**config.mk**
```make
export PLATFORM = asap7
export DESIGN_NAME = itrx_aib_phy_rx_word_align_flat
export DESIGN_NICKNAME = d
export VERILOG_FILES = /design/src/rtl/itrx_aib_phy_rx_word_align_pkg.sv /design/src/rtl/itrx_aib_phy_rx_word_align_if.sv /design/src/rtl/itrx_aib_phy_rx_word_align_fsm.sv /design/src/rtl/itrx_aib_phy_rx_word_align.sv /design/src/flat_wrapper.sv
export SDC_FILE = /design/constraint.sdc
export NUM_CORES = 1
export LEC_CHECK = 0
export CAP_MARGIN = 20
export CELL_PAD_IN_SITES_DETAIL_PLACEMENT = 1
export CELL_PAD_IN_SITES_GLOBAL_PLACEMENT = 1
export CORE_MARGIN = 0.75
export CORE_UTILIZATION = 45
export CORNER = TC
export DETAILED_ROUTE_END_ITERATION = 8
export DONT_BUFFER_PORTS = 1
export HOLD_SLACK_MARGIN = 6.0
export PLACE_DENSITY = 0.83
export SLEW_MARGIN = 20
export SYNTH_ARGS = -nofsm -noshare
export SYNTH_HDL_FRONTEND = slang
export SYNTH_SLANG_ARGS = --single-unit
```
**constraint.sdc**
```tcl
# times in ps, capacitances in fF
create_clock -name clk -period 621 [get_ports clk]
set_input_delay 124.2 -clock clk [delete_from_list [all_inputs] [get_ports clk]]
set_output_delay 124.2 -clock clk [all_outputs]
set_load 10 [all_outputs]
```
**src/rtl/itrx_aib_phy_rx_word_align_pkg.sv**
```systemverilog
// ----------------------------------------------------------------------------
// itrx_aib_phy_rx_word_align_pkg
// Shared definitions for the AIB RX word aligner: alignment state encoding,
// the width of the good/bad group counters, and the group-judgement helper.
// No ports.
// ----------------------------------------------------------------------------
package itrx_aib_phy_rx_word_align_pkg;

    // Good/bad group counters are 4 bits wide, so lock thresholds go up to 15.
    localparam int CNT_W = 4;

    typedef enum logic [1:0] {
        ST_HUNT   = 2'd0,
        ST_VERIFY = 2'd1,
        ST_LOCKED = 2'd2
    } align_state_e;

    // A group is bad when its last word lacks the marker, or when a marker
    // already showed up earlier in the same group.
    function automatic logic group_is_bad(input logic mark, input logic early_mark);
        return !mark || early_mark;
    endfunction

endpackage

```
**src/rtl/itrx_aib_phy_rx_word_align_if.sv**
```systemverilog
// ----------------------------------------------------------------------------
// itrx_aib_phy_rx_word_align_if
// Bundles the aligner's data path and status signals.
//   align_en   enable alignment (low = return to HUNT)
//   rx_din     recovered DW-bit word, one per clk
//   dout       aligned wide word, first-received word in bits [DW-1:0]
//   dout_vld   1-clk pulse, dout valid
//   locked     alignment lock status
//   align_err  1-clk pulse when lock is lost
// Modports: master = upstream driver / status consumer, slave = the aligner.
// ----------------------------------------------------------------------------
interface itrx_aib_phy_rx_word_align_if #(
    parameter int DW    = 40,
    parameter int RATIO = 4
);
    logic                  align_en;
    logic [DW-1:0]         rx_din;
    logic [DW*RATIO-1:0]   dout;
    logic                  dout_vld;
    logic                  locked;
    logic                  align_err;

    modport master (
        output align_en,
        output rx_din,
        input  dout,
        input  dout_vld,
        input  locked,
        input  align_err
    );

    modport slave (
        input  align_en,
        input  rx_din,
        output dout,
        output dout_vld,
        output locked,
        output align_err
    );
endinterface

```
**src/rtl/itrx_aib_phy_rx_word_align_fsm.sv**
```systemverilog
// ----------------------------------------------------------------------------
// itrx_aib_phy_rx_word_align_fsm
// Alignment control: HUNT/VERIFY/LOCKED state, group phase, good and bad
// group counters. Produces the combinational load strobe for the dout
// register and the registered locked / align_err outputs.
// Ports:
//   clk, rstn   word clock, async active-low reset
//   align_en    enable; low forces HUNT on the next clk
//   mark        marker bit of the current word
//   load        this clk completes a group that is to be output
//   locked      lock status (registered)
//   align_err   1-clk pulse when lock is lost (registered)
// ----------------------------------------------------------------------------
module itrx_aib_phy_rx_word_align_fsm
    import itrx_aib_phy_rx_word_align_pkg::*;
#(
    parameter int RATIO      = 4,
    parameter int LOCK_CNT   = 4,
    parameter int UNLOCK_CNT = 2
) (
    input  logic clk,
    input  logic rstn,
    input  logic align_en,
    input  logic mark,
    output logic load,
    output logic locked,
    output logic align_err
);

    // RATIO=1 still gets a 1-bit phase so the vector is never zero-width;
    // it simply stays at 0.
    localparam int                PH_W       = (RATIO > 1) ? $clog2(RATIO) : 1;
    localparam logic [PH_W-1:0]   PH_LAST    = PH_W'(RATIO - 1);
    localparam logic [CNT_W-1:0]  LOCK_TGT   = CNT_W'(LOCK_CNT);
    localparam logic [CNT_W-1:0]  UNLOCK_TGT = CNT_W'(UNLOCK_CNT);

    align_state_e      state_reg, state_next;
    logic [PH_W-1:0]   phase_reg, phase_next;
    logic [CNT_W-1:0]  good_cnt_reg, good_cnt_next;
    logic [CNT_W-1:0]  bad_cnt_reg, bad_cnt_next;
    logic              early_reg, early_next;
    logic              locked_reg, locked_next;
    logic              align_err_reg, align_err_next;

    logic              group_end;
    logic              group_bad;
    logic [CNT_W-1:0]  good_inc;
    logic [CNT_W-1:0]  bad_inc;

    assign group_end = (phase_reg == PH_LAST);
    assign group_bad = group_is_bad(mark, early_reg);
    assign good_inc  = good_cnt_reg + CNT_W'(1);
    assign bad_inc   = bad_cnt_reg + CNT_W'(1);

    always_ff @(posedge clk or negedge rstn) begin
        if (!rstn) begin
            state_reg     <= ST_HUNT;
            phase_reg     <= '0;
            good_cnt_reg  <= '0;
            bad_cnt_reg   <= '0;
            early_reg     <= 1'b0;
            locked_reg    <= 1'b0;
            align_err_reg <= 1'b0;
        end else begin
            state_reg     <= state_next;
            phase_reg     <= phase_next;
            good_cnt_reg  <= good_cnt_next;
            bad_cnt_reg   <= bad_cnt_next;
            early_reg     <= early_next;
            locked_reg    <= locked_next;
            align_err_reg <= align_err_next;
        end
    end

    always_comb begin
        state_next     = state_reg;
        phase_next     = group_end ? '0 : phase_reg + PH_W'(1);
        good_cnt_next  = good_cnt_reg;
        bad_cnt_next   = bad_cnt_reg;
        // Remember any marker seen before the last word of the group.
        early_next     = group_end ? 1'b0 : (early_reg | mark);
        align_err_next = 1'b0;
        load           = 1'b0;

        if (!align_en) begin
            // Disable wins over anything else happening this clk.
            state_next    = ST_HUNT;
            good_cnt_next = '0;
            bad_cnt_next  = '0;
            early_next    = 1'b0;
        end else begin
            case (state_reg)
                ST_HUNT: begin
                    early_next = 1'b0;
                    if (mark) begin
                        // The marker word closes a group: next word is phase 0,
                        // and this group already counts as the first good one.
                        phase_next    = '0;
                        good_cnt_next = CNT_W'(1);
                        bad_cnt_next  = '0;
                        state_next    = (LOCK_CNT <= 1) ? ST_LOCKED : ST_VERIFY;
                    end
                end
                ST_VERIFY: begin
                    if (group_end) begin
                        if (group_bad) begin
                            state_next    = ST_HUNT;
                            good_cnt_next = '0;
                        end else begin
                            good_cnt_next = good_inc;
                            if (good_inc == LOCK_TGT) begin
                                state_next   = ST_LOCKED;
                                bad_cnt_next = '0;
                            end
                        end
                    end
                end
                ST_LOCKED: begin
                    if (group_end) begin
                        if (group_bad) begin
                            if (bad_inc == UNLOCK_TGT) begin
                                // Lock lost: the final bad group is not output.
                                state_next     = ST_HUNT;
                                align_err_next = 1'b1;
                                bad_cnt_next   = '0;
                                good_cnt_next  = '0;
                            end else begin
                                bad_cnt_next = bad_inc;
                                load         = 1'b1;
                            end
                        end else begin
                            bad_cnt_next = '0;
                            load         = 1'b1;
                        end
                    end
                end
                default: begin
                    state_next = ST_HUNT;
                end
            endcase
        end

        locked_next = (state_next == ST_LOCKED);
    end

    assign locked    = locked_reg;
    assign align_err = align_err_reg;

endmodule

```
**src/rtl/itrx_aib_phy_rx_word_align.sv**
```systemverilog
// ----------------------------------------------------------------------------
// itrx_aib_phy_rx_word_align
// RX word aligner for the AIB data path. Finds the TX alignment marker bit in
// the recovered word stream, assembles RATIO words into one aligned wide word
// and reports lock status.
// Ports:
//   clk    RX word clock
//   rstn   async active-low reset
//   bus    slave side of itrx_aib_phy_rx_word_align_if
//          (align_en, rx_din in; dout, dout_vld, locked, align_err out)
// ----------------------------------------------------------------------------
module itrx_aib_phy_rx_word_align
    import itrx_aib_phy_rx_word_align_pkg::*;
#(
    parameter int DW         = 40,
    parameter int RATIO      = 4,
    parameter int MARK_BIT   = 39,
    parameter int LOCK_CNT   = 4,
    parameter int UNLOCK_CNT = 2
) (
    input  logic                          clk,
    input  logic                          rstn,
    itrx_aib_phy_rx_word_align_if.slave   bus
);

    logic                  mark;
    logic                  load;
    logic [DW*RATIO-1:0]   win;
    logic [DW*RATIO-1:0]   dout_reg;
    logic                  dout_vld_reg;

    assign mark = bus.rx_din[MARK_BIT];

    // The window seen at a group end: the RATIO-1 previously captured words
    // (oldest in the low slot) plus the current word on top.
    assign win[DW*RATIO-1 -: DW] = bus.rx_din;

    generate
        if (RATIO > 1) begin : g_hist
            logic [DW*(RATIO-1)-1:0] hist_reg;

            always_ff @(posedge clk or negedge rstn) begin
                if (!rstn) begin
                    hist_reg <= '0;
                end else begin
                    for (int i = 0; i < RATIO - 2; i++) begin
                        hist_reg[i*DW +: DW] <= hist_reg[(i+1)*DW +: DW];
                    end
                    hist_reg[(RATIO-2)*DW +: DW] <= bus.rx_din;
                end
            end

            assign win[DW*(RATIO-1)-1:0] = hist_reg;
        end
    endgenerate

    itrx_aib_phy_rx_word_align_fsm #(
        .RATIO      (RATIO),
        .LOCK_CNT   (LOCK_CNT),
        .UNLOCK_CNT (UNLOCK_CNT)
    ) u_fsm (
        .clk       (clk),
        .rstn      (rstn),
        .align_en  (bus.align_en),
        .mark      (mark),
        .load      (load),
        .locked    (bus.locked),
        .align_err (bus.align_err)
    );

    // dout only changes on an output group, so it holds across VERIFY,
    // HUNT and disable periods.
    always_ff @(posedge clk or negedge rstn) begin
        if (!rstn) begin
            dout_reg     <= '0;
            dout_vld_reg <= 1'b0;
        end else begin
            dout_vld_reg <= load;
            if (load) begin
                dout_reg <= win;
            end
        end
    end

    assign bus.dout     = dout_reg;
    assign bus.dout_vld = dout_vld_reg;

endmodule

```
**src/flat_wrapper.sv**
```systemverilog
// flat-port wrapper written by rule: the top's interface ports become plain ports
module itrx_aib_phy_rx_word_align_flat import itrx_aib_phy_rx_word_align_pkg::*;
#(
    parameter int DW         = 40,
    parameter int RATIO      = 4,
    parameter int MARK_BIT   = 39,
    parameter int LOCK_CNT   = 4,
    parameter int UNLOCK_CNT = 2
)
  (clk, rstn, bus_align_en, bus_rx_din, bus_dout, bus_dout_vld, bus_locked, bus_align_err);
  itrx_aib_phy_rx_word_align_if #(.DW(DW), .RATIO(RATIO)) bus_i ();
  input  logic clk;
  input  logic rstn;
  input wire logic [$bits(bus_i.align_en)-1:0] bus_align_en;
  input wire logic [$bits(bus_i.rx_din)-1:0] bus_rx_din;
  output wire logic [$bits(bus_i.dout)-1:0] bus_dout;
  output wire logic [$bits(bus_i.dout_vld)-1:0] bus_dout_vld;
  output wire logic [$bits(bus_i.locked)-1:0] bus_locked;
  output wire logic [$bits(bus_i.align_err)-1:0] bus_align_err;
  assign bus_i.align_en = bus_align_en;
  assign bus_i.rx_din = bus_rx_din;
  assign bus_dout = bus_i.dout;
  assign bus_dout_vld = bus_i.dout_vld;
  assign bus_locked = bus_i.locked;
  assign bus_align_err = bus_i.align_err;
  itrx_aib_phy_rx_word_align #(.DW(DW), .RATIO(RATIO), .MARK_BIT(MARK_BIT), .LOCK_CNT(LOCK_CNT), .UNLOCK_CNT(UNLOCK_CNT)) u_core (.clk(clk), .rstn(rstn), .bus(bus_i));
endmodule
```
# Word level (Yosys, flattened, before mapping)
# Index checks and enable logic that the tools add are counted.
[totals]
ff_bits = 296
wordCells = 76
in_bits = 43
[op_classes]
bitwise = 1
add_sub_neg = 3
muxes = 43
reduce_logical = 5
eq_ne = 14
[op_table]
columns = ["operator", "n"]
rows = [
  ["two-way mux 4 bit", 15],
  ["two-way mux 2 bit", 12],
  ["case mux 4 bit (3 select lines)", 2],
  ["inequality test 3 bit, second input constant", 7],
  ["two-way mux 1 bit", 13],
  ["AND reduction 6 bit", 2],
  ["adder 4 x 1 -> 4 bit, second input constant", 2],
  ["equality test 2 bit, second input constant", 3],
  ["case mux 2 bit (3 select lines)", 1],
  ["equality test 4 x 2 -> 1 bit, second input constant", 1],
  ["equality test 4 x 3 -> 1 bit, second input constant", 1],
  ["inequality test 4 x 1 -> 1 bit, second input constant", 1],
  ["adder 2 x 1 -> 2 bit, second input constant", 1],
  ["equality test 2 x 1 -> 1 bit, second input constant", 1],
  ["logical NOT 2 bit", 1],
  ["logical NOT 1 bit", 1],
  ["logical OR 1 bit", 1],
  ["bitwise OR 1 bit", 1],
]

# Depth between registers and ports, before layout
# Gate-level depths: netlist (run 1).
[depth]
ltp_word = 8
depth_mapped = 9
depth_no_buf = 6

# Hierarchy
# A second synthesis (run 1) with hierarchy kept.
[unflattened]
cells_unflattened = 976
hier_area_um2 = 164.594
[by_module_without_submodules]
columns = ["module", "seq_area_each_um2", "cells_per_inst", "instances", "area_per_inst_um2"]
rows = [
  ["itrx_aib_phy_rx_word_align", 106.521, 880, 1, 151.501],
  ["itrx_aib_phy_rx_word_align_fsm", 5.307, 96, 1, 13.093],
]

# Worst setup path before layout (run 1)
# No wires, ideal clock.
[synth_path]
kind = "input-to-reg"
start = "input bus_rx_din[39]"
end = "register u_core.dout_reg[10], in the netlist u_core.bus.dout[10]"
setup_slack_ps = 278.7
setup_ps = 20.0
path_stages = 8
t_arrival_ps = 322.3
cell_sequence = "NAND2x2 > AND5x2 > OR4x1 > BUFx3 > INVx4 > BUFx12f > BUFx4f > OA21x2"
[synth_between]
elab_chain_len = 6
[synth_rtl]
columns = ["element", "line", "rtl"]
rows = [
  ["start, declared", "flat_wrapper.sv:15", "input wire logic [$bits(bus_i.rx_din)-1:0] bus_rx_din;"],
  ["logical NOT 1 bit", "itrx_aib_phy_rx_word_align_pkg.sv:21", "return !mark || early_mark;"],
  ["logical OR 1 bit", "itrx_aib_phy_rx_word_align_pkg.sv:21", ""],
  ["two-way mux 1 bit", "itrx_aib_phy_rx_word_align_fsm.sv:120", "if (group_bad) begin"],
  ["two-way mux 1 bit", "itrx_aib_phy_rx_word_align_fsm.sv:119", "if (group_end) begin"],
  ["two-way mux 1 bit", "itrx_aib_phy_rx_word_align_fsm.sv:92", "case (state_reg)"],
  ["two-way mux 1 bit", "itrx_aib_phy_rx_word_align_fsm.sv:85", "if (!align_en) begin"],
  ["end signal, assigned", "itrx_aib_phy_rx_word_align.sv:80", "dout_reg <= win;"],
  ["end, declared", "itrx_aib_phy_rx_word_align.sv:29", "logic [DW*RATIO-1:0] dout_reg;"],
]
# No other way between the ends.
# A chain may end at the register's enable or synchronous reset.

# Final worst setup path (run 1)
[layout_path]
start = "register u_core.u_fsm.bad_cnt_reg[0]"
end = "register u_core.dout_reg[139], in the netlist u_core.bus.dout[139]"
[layout_between]
elab_chain_len = 7
[layout_rtl]
columns = ["element", "line", "rtl"]
rows = [
  ["start, declared", "itrx_aib_phy_rx_word_align_fsm.sv:40", "logic [CNT_W-1:0] bad_cnt_reg, bad_cnt_next;"],
  ["start signal, assigned", "itrx_aib_phy_rx_word_align_fsm.sv:68", "bad_cnt_reg <= bad_cnt_next;"],
  ["adder 4 x 1 -> 4 bit", "itrx_aib_phy_rx_word_align_fsm.sv:53", "assign bad_inc = bad_cnt_reg + CNT_W'(1);"],
  ["equality test 4 x 2 -> 1 bit", "itrx_aib_phy_rx_word_align_fsm.sv:121", "if (bad_inc == UNLOCK_TGT) begin"],
  ["two-way mux 1 bit", "itrx_aib_phy_rx_word_align_fsm.sv:121", ""],
  ["two-way mux 1 bit", "itrx_aib_phy_rx_word_align_fsm.sv:120", ""],
  ["two-way mux 1 bit", "itrx_aib_phy_rx_word_align_fsm.sv:119", ""],
  ["two-way mux 1 bit", "itrx_aib_phy_rx_word_align_fsm.sv:92", ""],
  ["two-way mux 1 bit", "itrx_aib_phy_rx_word_align_fsm.sv:85", ""],
]
# No other way between the ends.

==> results of run 1 <==
## power breakdown
part | total, mW | switching [mW] | internal (mW)
logic | 0.0636 | 0.0452 | 0.0183
clock network | 0.429 | 0.185 | 0.245
registers | 0.395 | 0.0133 | 0.382
## area by class of cell
cell class                 count  area, µm²  area share, %
clock buffer                  58      8.281          4.351
inverter                     254      11.21          5.891
multi-input combinational    386      36.76          19.31
sequential                   295      111.8          58.76
tap                          140      4.082          2.145
tie                          295      12.90          6.780
timing repair buffer          52      5.263          2.765
## kinds of logic (layout without fill, tap and decap cells)
logic type             Yosys count  after routing  synth area share [%]
AO/OA/AOI/OAI                  184            184                 11.24
XOR/XNOR                         2              2                0.1950
buffers and inverters          290            364                 9.660
flip-flops                     295            295                 67.97
other                            1            295               0.02659
AND/OR/NAND/NOR                200            200                 10.91
## worst max-delay path, delay by kind of cell, from the launching register on
family,cells,cell delay [ps]
compound gates,1,16
buf+inv,4,175
flops,1,79
simple gates,3,127
## per-stage QoR
stage	worst slack (ps)	instance area, µm²	cells	hold slack (ps)	power [mW]
final	146.5	190.3	1480	24.86	0.8882
after global routing	133.5	190.3	1480	16.96	0.9215
after CTS	210.4	185.9	1435	7.175	0.8766
after detailed placement	176.6	177.6	1377	54.36	0.4495
after global placement	181.6	177.6	1377	53.49	0.4484
after floorplan	278.7	177.4	1266	53.32	0.4449
## layer usage
metal,vias to the layer above,wire [µm],GRT usage (%)
M5,0,158,3.286
M7,-,0,0
M4,183,293,3.276
M2,5081,960,16.54
M6,0,0,0
M1,3270,-,-
M3,480,1489,16.65
## final timing paths
path,start,endpoint,slack [ps]
max reg2reg,u_core.u_fsm.bad_cnt_reg[0]$_DFFE_PN0P_,u_core.bus.dout[139]$_DFFE_PN0P_,147
max,u_core.u_fsm.bad_cnt_reg[0]$_DFFE_PN0P_,u_core.bus.dout[139]$_DFFE_PN0P_,147
min reg2reg,u_core.g_hist.hist_reg[67]$_DFF_PN0_,u_core.g_hist.hist_reg[27]$_DFF_PN0_,50
min in group clk,bus_rx_din[7],u_core.g_hist.hist_reg[87]$_DFF_PN0_,28
min,rstn,u_core.g_hist.hist_reg[40]$_DFF_PN0_,25
max in group asynchronous,rstn,u_core.bus.dout[101]$_DFFE_PN0P_,514
## cells in the final DEF, fill, tap and decap left out, types with 2 or more instances in the layout
cell type      n
NAND2x1      127
OA21x2       124
BUFx6f         3
OR2x2          2
OA211x2        2
BUFx3          4
AOI22x1        2
BUFx4          5
OR4x1          4
AND2x2        43
TIEHIx1      295
BUFx8         38
OR5x1          2
AND3x1         5
BUFx24         3
INVx1        253
DFFASRHQNx1  295
XNOR2x2        2
OAI21x1        3
AO21x1        47
AND5x1         2
BUFx2         56
OR3x1          3
NOR2x1         9
AOI21x1        2
## repair_timing
action | 4_1_cts | 5_1_grt
hold buffers | 0 | 42
setup buffers | 0 | 0
hold endpoints to repair | 0 | 108
==> reports/summary.txt, run 1 <==
vias in the first global route: 8563
leakage: 128.2 nW
slowest stage cell, crit path: DFFASRHQNx1
synth cell count leaders: DFFASRHQNx1, INVx1, NAND2x1
Least-Margin Pin Slew: 230.7 ps
Startpoint Class: flip-flop
Syn Inst Count: 972
Setup Viol. Count Final: 0
Cell Pwr Density: 4667 nW/µm²
Root Buffer: BUFx4
Seq cells post-synth: 295
grt total ovfl: 0
fmax: 2108 MHz
Via density: 6.091
CTS Buf Count: 35
first-pass GRT wire length: 4457 µm
total track usage: 8.057%
status: finished clean
Skew-Pair Late Insertion Delay: 96 ps
Worst EP arrival: 549 ps
deepest clock path buffer count: 3
Critical Path RT: 695 ps
Critical Path End Type: flip-flop
WL per Instance: 1.961 µm
CTS tree: done
drt total wl: 2903 µm
area of the mapped netlist: 164.5 µm²
relative slew slack: 27.90%
minimum clock period: 474.5 ps
Synth top area share: 67.97%
IO buf count: 0
area grow syn2layout: 15.69%
R2R depth: 8
die width: 20.62 µm
maximum VDD drop: 1482 µV
CP Max Fanout: 69
Placeable Area: 360.3 µm²
Final #Nets: 1362
crit path cell chain: INVx1, AND5x2, OR4x1, INVx8, BUFx24, BUFx3, AND2x2, AO21x1
Post-Syn Area per Cell: 0.1693 µm²
count of cells resized by post-cts repair: 0
DIE AREA: 425.2 µm²
fillers: 2306
Antenna Cells: 0
largest net degree at the start of global routing: 296
CP max stage delay: 79 ps
Primary FF master, synth: DFFASRHQNx1
I/O pin count: 206
area leader, netlist: DFFASRHQNx1
Synth area leaders: DFFASRHQNx1, OA21x2, NAND2x1
period utilization: 76.41%
clk sinks: 295
max-slew violations: 0
via count: 9014
routability cong.: 0.5569
max FFs per register: 160
initial detailed-routing violation count: 243
Setup CP Type: flip-flop to flip-flop
top-count cell post-synth: DFFASRHQNx1
ys async rst share: 100.0%
Distinct cells, synth: 32
max cap viols: 0
std cell rows: 70
Fin. Hold Viols: 0
Synth Warn #: 1
CTS clk-pin slew, worst paths: 16 ps
post-synthesis sequential area ratio: 67.97%
# H-tree levels: 2
Pre-Repair DR Iteration Count: 3
starting density of the core: 45.67%
Residual DRC: 0
Hold WC Path Type: primary input to async pin
Routed Antenna Nets: 0
total negative slack: 0 ps
clock skew: 7.628 ps
DP HPWL: 1920 µm
Layout Utilization: 52.83%
unrepaired setup endpoints after global routing: no
share of post-route cells with drive strength above 1: 21.42%
Die H: 20.62 µm
Note: power is estimated with default switching activity, not from simulation.
==> run 2: changes to the inputs <==
- clock period: 621 -> 450 ps (I/O delays scaled with it)
==> run 2 against run 1 <==
  * Global-route usage up 0.60 points
  * Core utilization up 1.4 points
  * Wire length up 5.1%
  * Combinational power up 54%
  * Sequential cell count unchanged
  * Cell count up 4.1%
  * Worst setup slack worse by 77 ps
  * Critical path depth down 1
  * Non-clock buffer count up 58
  * First-iteration DRC count up 8.6%
  * Critical endpoint is now u_core.bus.dout[86]$_DFFE_PN0P_
  * Largest cell class unchanged
==> reports/summary.txt, run 2 (synthesis gave the netlist of run 1 again) <==
status: finished clean
Hold WC Path Type: primary input to flip-flop
drt total wl: 3052 µm
Least-Margin Pin Slew: 172.6 ps
WHS: 14.21 ps
Setup Viol. Count Final: 0
Critical Path End Type: flip-flop
Antenna Cells: 0
Placeable Area: 360.3 µm²
total track usage: 8.662%
WL per Instance: 1.982 µm
area grow syn2layout: 18.76%
Layout Utilization: 54.23%
sequential share of power: 43.0%
CTS clk-pin slew, worst paths: 16 ps
starting density of the core: 45.67%
Clk network pwr share: 49.3%
I/O pin count: 206
WL M3: 1596 µm
Layout Cells excl Fill: 1540
CTS Buf Count: 35
via count: 9344
Final #Nets: 1420
Root Buffer: BUFx4
# H-tree levels: 2
commonest cells after routing, fill and taps aside: DFFASRHQNx1, TIEHIx1, INVx1
Routed Antenna Nets: 0
Die H: 20.62 µm
die width: 20.62 µm
Residual DRC: 0
period utilization: 84.59%
max cap viols: 0
switching fraction of total power: 27.16%
unrepaired setup endpoints after global routing: no
CP max stage delay: 80 ps
Worst EP arrival: 456 ps
total negative slack: 0 ps
wire length on M2: 976 µm
CP Max Fanout: 81
Cell Pwr Density: 6485 nW/µm²
crit-path leading delay family: buffers and inverters
placed cells: 1384
grt total ovfl: 0
internal power: 0.9229 mW
DP HPWL: 1936 µm
total power: 1.267 mW
DIE AREA: 425.2 µm²
relative slew slack: 46.08%
leakage: 133.7 nW
WP buf/inv: 3
deepest clock path buffer count: 3
first-pass GRT wire length: 4782 µm
largest net degree at the start of global routing: 296
routability cong.: 0.5641
Pre-Repair DR Iteration Count: 4
minimum clock period: 380.7 ps
Gate power share: 7.7%
NetSw: 0.3441 mW
Setup CP Type: flip-flop to flip-flop
IO buf count: 0
Setup Buffers After CTS: 0
std cell rows: 70
crit path cell chain: INVx1, AND5x2, OR4x1, INVx8, BUFx6f, NAND2x1, OA21x2
initial detailed-routing violation count: 264
clk sinks: 295
maximum VDD drop: 1910 µV
Via density: 6.068
clock skew: 7.249 ps
max FFs per register: 160
Startpoint Class: flip-flop
fmax: 2627 MHz
vias in the first global route: 9090
Critical Path RT: 525 ps
Routed M4 length: 312 µm
Skew-Pair Late Insertion Delay: 95 ps
slowest stage cell, crit path: DFFASRHQNx1
CTS tree: done
Fin. Hold Viols: 0
max-slew violations: 0
share of post-route cells with drive strength above 1: 24.79%
-- run 2: repair_timing --
action | 4_1_cts | 5_1_grt
hold endpoints to repair | 336 | 28
hold buffers | 81 | 12
endpoints found under the setup margin | 0 | 0
-- run 2: through the flow --
step / setup slack (ps) / instance area, µm²
6_report: 69.33 / 195.4
5_1_grt: 56.72 / 195.4
4_1_cts: 75.34 / 193.1
3_5_place_dp: 77.33 / 178.2
3_3_place_gp: 81.72 / 178.2
2_1_floorplan: 141.9 / 177.4
-- run 2: power by group through the flow --
stage	combinational, mW	sequential [mW]	clock (mW)
after floorplan	0.0592	0.555	0
after global placement	0.0623	0.556	0
after detailed placement	0.0632	0.557	0
after CTS	0.0905	0.546	0.630
after global routing	0.104	0.546	0.660
final	0.0979	0.545	0.624
-- run 2: path summary, 6_finish.rpt --
path                                                              start                              endpoint  slack (ps)  depth (start not counted)
worst min-delay path                                      bus_rx_din[1]  u_core.g_hist.hist_reg[81]$_DFF_PN0_          14                          2
min in group asynchronous                                          rstn       u_core.bus.dout[45]$_DFFE_PN0P_          39                          3
max in group asynchronous                                          rstn  u_core.g_hist.hist_reg[26]$_DFF_PN0_         271                          4
worst max-delay path            u_core.u_fsm.bad_cnt_reg[0]$_DFFE_PN0P_       u_core.bus.dout[86]$_DFFE_PN0P_          69                          7
worst max register to register  u_core.u_fsm.bad_cnt_reg[0]$_DFFE_PN0P_       u_core.bus.dout[86]$_DFFE_PN0P_          69                          7
worst min register to register    u_core.g_hist.hist_reg[107]$_DFF_PN0_  u_core.g_hist.hist_reg[67]$_DFF_PN0_          49                          1
-- run 2: cell type report --
class | instances | area (µm²)
Fill cell | 2324 | 164.9
Sequential cell | 295 | 111.8
Multi-Input combinational cell | 386 | 36.76
Tie cell | 295 | 12.90
Inverter | 254 | 11.21
Timing Repair Buffer | 110 | 9.710
Clock buffer | 58 | 8.748
Tap cell | 140 | 4.082
Clock inverter | 2 | 0.1458
-- run 2: layer usage --
layer  track usage [%]  part of all wire [%]
M2               17.63                    32
M3               18.88                    52
M4               3.258                    10
M5               2.663                   5.5
M6                   0                     0
M7                   0                     0
==> run 3: changes to the inputs <==
- PLACE_DENSITY: 0.83 -> 0.86
- clock period: 450 -> 308 ps (I/O delays scaled with it)
==> run 3 against run 2 <==
  * Global-route usage rose by 1.0 points
  * First-iteration DRC count rose by 9.1%
  * Non-clock buffer count rose by 107
  * Clock skew rose by 0.48 ps
  * Register-to-register slack got worse by 63 ps
  * Total power rose by 48%
  * Maximum frequency rose by 26%
  * Cell count rose by 7.1%
  * Clock power rose by 46%
  * Sequential cell count did not move
  * Wire length rose by 22%
  * Highest routed layer unchanged
==> reports/summary.txt, run 3 (synthesis gave the netlist of run 1 again) <==
Least-Margin Pin Slew: 256.7 ps
CTS tree: done
largest net degree at the start of global routing: 296
Startpoint Class: flip-flop
share of post-route cells with drive strength above 1: 30.35%
crit path cell chain: INVx2, AND5x2, OR4x2, BUFx6f, BUFx6f, INVx8, BUFx12f, AND2x2, AO21x1
deepest clock path buffer count: 3
drt total wl: 3728 µm
max FFs per register: 160
Routed Antenna Nets: 0
starting density of the core: 45.67%
minimum clock period: 301.7 ps
initial detailed-routing violation count: 288
Critical Path End Type: flip-flop
I/O pin count: 206
Clk network pwr share: 48.4%
DP HPWL: 2056 µm
Reg area: 111.8 µm²
Gate power share: 9.4%
DIE AREA: 425.2 µm²
internal power: 1.355 mW
die width: 20.62 µm
Critical Path RT: 383 ps
leakage: 154.3 nW
Antenna Cells: 0
clk sinks: 295
most used cell, CP: BUFx6f
WL per Instance: 2.261 µm
R2R depth: 9
period utilization: 97.95%
area grow syn2layout: 25.35%
Skew-Pair Late Insertion Delay: 94 ps
CTS clk-pin slew, worst paths: 16 ps
reg2reg end: u_core.bus.dout[132]$_DFFE_PN0P_
maximum VDD drop: 3317 µV
Fin. Hold Viols: 0
total negative slack: 0 ps
RR Startpoint: u_core.u_fsm.bad_cnt_reg[0]$_DFFE_PN0P_
Cell Pwr Density: 9112 nW/µm²
reg2reg setup slack: 6 ps
WP buf/inv: 5
Worst EP arrival: 377 ps
CTS Buf Count: 35
commonest cells after routing, fill and taps aside: DFFASRHQNx1, TIEHIx1, INVx1
crit-path leading delay family: simple AND/OR/NAND/NOR gates
# H-tree levels: 2
Pre-Repair DR Iteration Count: 3
routability cong.: 0.5538
max cap viols: 0
max-slew violations: 0
fillers: 2414
fmax: 3315 MHz
NetSw: 0.5239 mW
status: finished clean
CP Max Fanout: 11
fin worst setup slack: 6.321 ps
Die H: 20.62 µm
Residual DRC: 0
via count: 10264
IO buf count: 0
Setup CP Type: flip-flop to flip-flop
Via density: 6.224
Layout Cells excl Fill: 1649
grt total ovfl: 0
relative slew slack: 19.79%
area of the multi-input gates: 36.77 µm²
std cell rows: 70
clock skew: 7.732 ps
slowest stage cell, crit path: DFFASRHQNx1
vias in the first global route: 9716
Setup Viol. Count Final: 0
Final #Nets: 1530
Hold WC Path Type: primary input to async pin
sequential share of power: 42.2%
worst slack, placed: -15.07 ps
placed cells: 1395
switching fraction of total power: 27.88%
total track usage: 9.700%
first-pass GRT wire length: 5307 µm
Placeable Area: 360.3 µm²
CP max stage delay: 63 ps
Root Buffer: BUFx4
[run 3: changes by cell type in the layout (fill, tap and decap cells not counted), sizes merged]
cell,previous run,this run
INV,256,258
BUF,168,275
[run 3: worst max-delay path by stage]
stage,to,slack (ps),start,cells past startpoint
2_1_floorplan,u_core.bus.dout[100]$_DFFE_PN0P_,7,u_core.u_fsm.bad_cnt_reg[0]$_DFFE_PN0P_,9
3_3_place_gp,u_core.bus.dout[124]$_DFFE_PN0P_,-10,u_core.u_fsm.early_reg$_DFF_PN0_,7
3_5_place_dp,u_core.bus.dout[149]$_DFFE_PN0P_,-15,u_core.u_fsm.early_reg$_DFF_PN0_,7
4_1_cts,u_core.bus.dout[122]$_DFFE_PN0P_,0.7,u_core.u_fsm.early_reg$_DFF_PN0_,7
5_1_grt,u_core.bus.dout[39]$_DFFE_PN0P_,-2,u_core.u_fsm.early_reg$_DFF_PN0_,10
6_report,u_core.bus.dout[132]$_DFFE_PN0P_,6,u_core.u_fsm.bad_cnt_reg[0]$_DFFE_PN0P_,9
[run 3: routing by layer]
layer	up-vias	wire [µm]	GRT usage [%]
M2	5807	1191	19.81
M3	680	2014	21.68
M7	-	0	0
M1	3607	-	-
M5	0	138	2.314
M4	170	384	3.503
M6	0	0	0
[run 3: worst min-delay path, cell delays in order]
cell and delay, ps:
BUFx2 14, BUFx8 24, BUFx24 30
[run 3: final cells by class]
class	instances	share of cell area, %
multi-input cells	386	17.83
tie cells	295	6.257
clock inverters	1	0.03535
repair inverters	3	0.1838
inverters	254	5.465
well taps	140	1.980
repair buffers	217	9.842
flip-flops and latches	295	54.23
clock buffers	58	4.178
[run 3: power by group through the flow]
stage / registers (mW) / clock network (mW) / logic (mW)
4_1_cts: 0.792 / 0.909 / 0.145
2_1_floorplan: 0.810 / 0 / 0.0865
6_report: 0.792 / 0.910 / 0.177
5_1_grt: 0.794 / 0.957 / 0.187
3_3_place_gp: 0.809 / 0 / 0.104
3_5_place_dp: 0.809 / 0 / 0.106
[run 3: stage by stage]
stage | cell area (µm²) | hold WS [ps] | utilization [%] | total power [mW]
CTS | 200.5 | -55.33 | 55.66 | 1.846
detailed placement | 179.7 | 46.45 | 49.87 | 0.9154
floorplan | 177.4 | 40.44 | - | 0.8968
global placement | 179.7 | 51.01 | 49.87 | 0.9130
finish | 206.2 | 12.32 | 57.24 | 1.879
global route | 206.2 | 8.090 | 57.24 | 1.938
[run 3: repair_timing]
| item | CTS | global route |
|---|---|---|
| hold endpoints to repair | 381 | 232 |
| gates resized for setup | 4 | 43 |
| hold buffers | 161 | 5 |
| cloned | 0 | 16 |
| endpoints found under the setup margin | 156 | 32 |
| pin swaps | 1 | 3 |
| setup buffers | 3 | 8 |
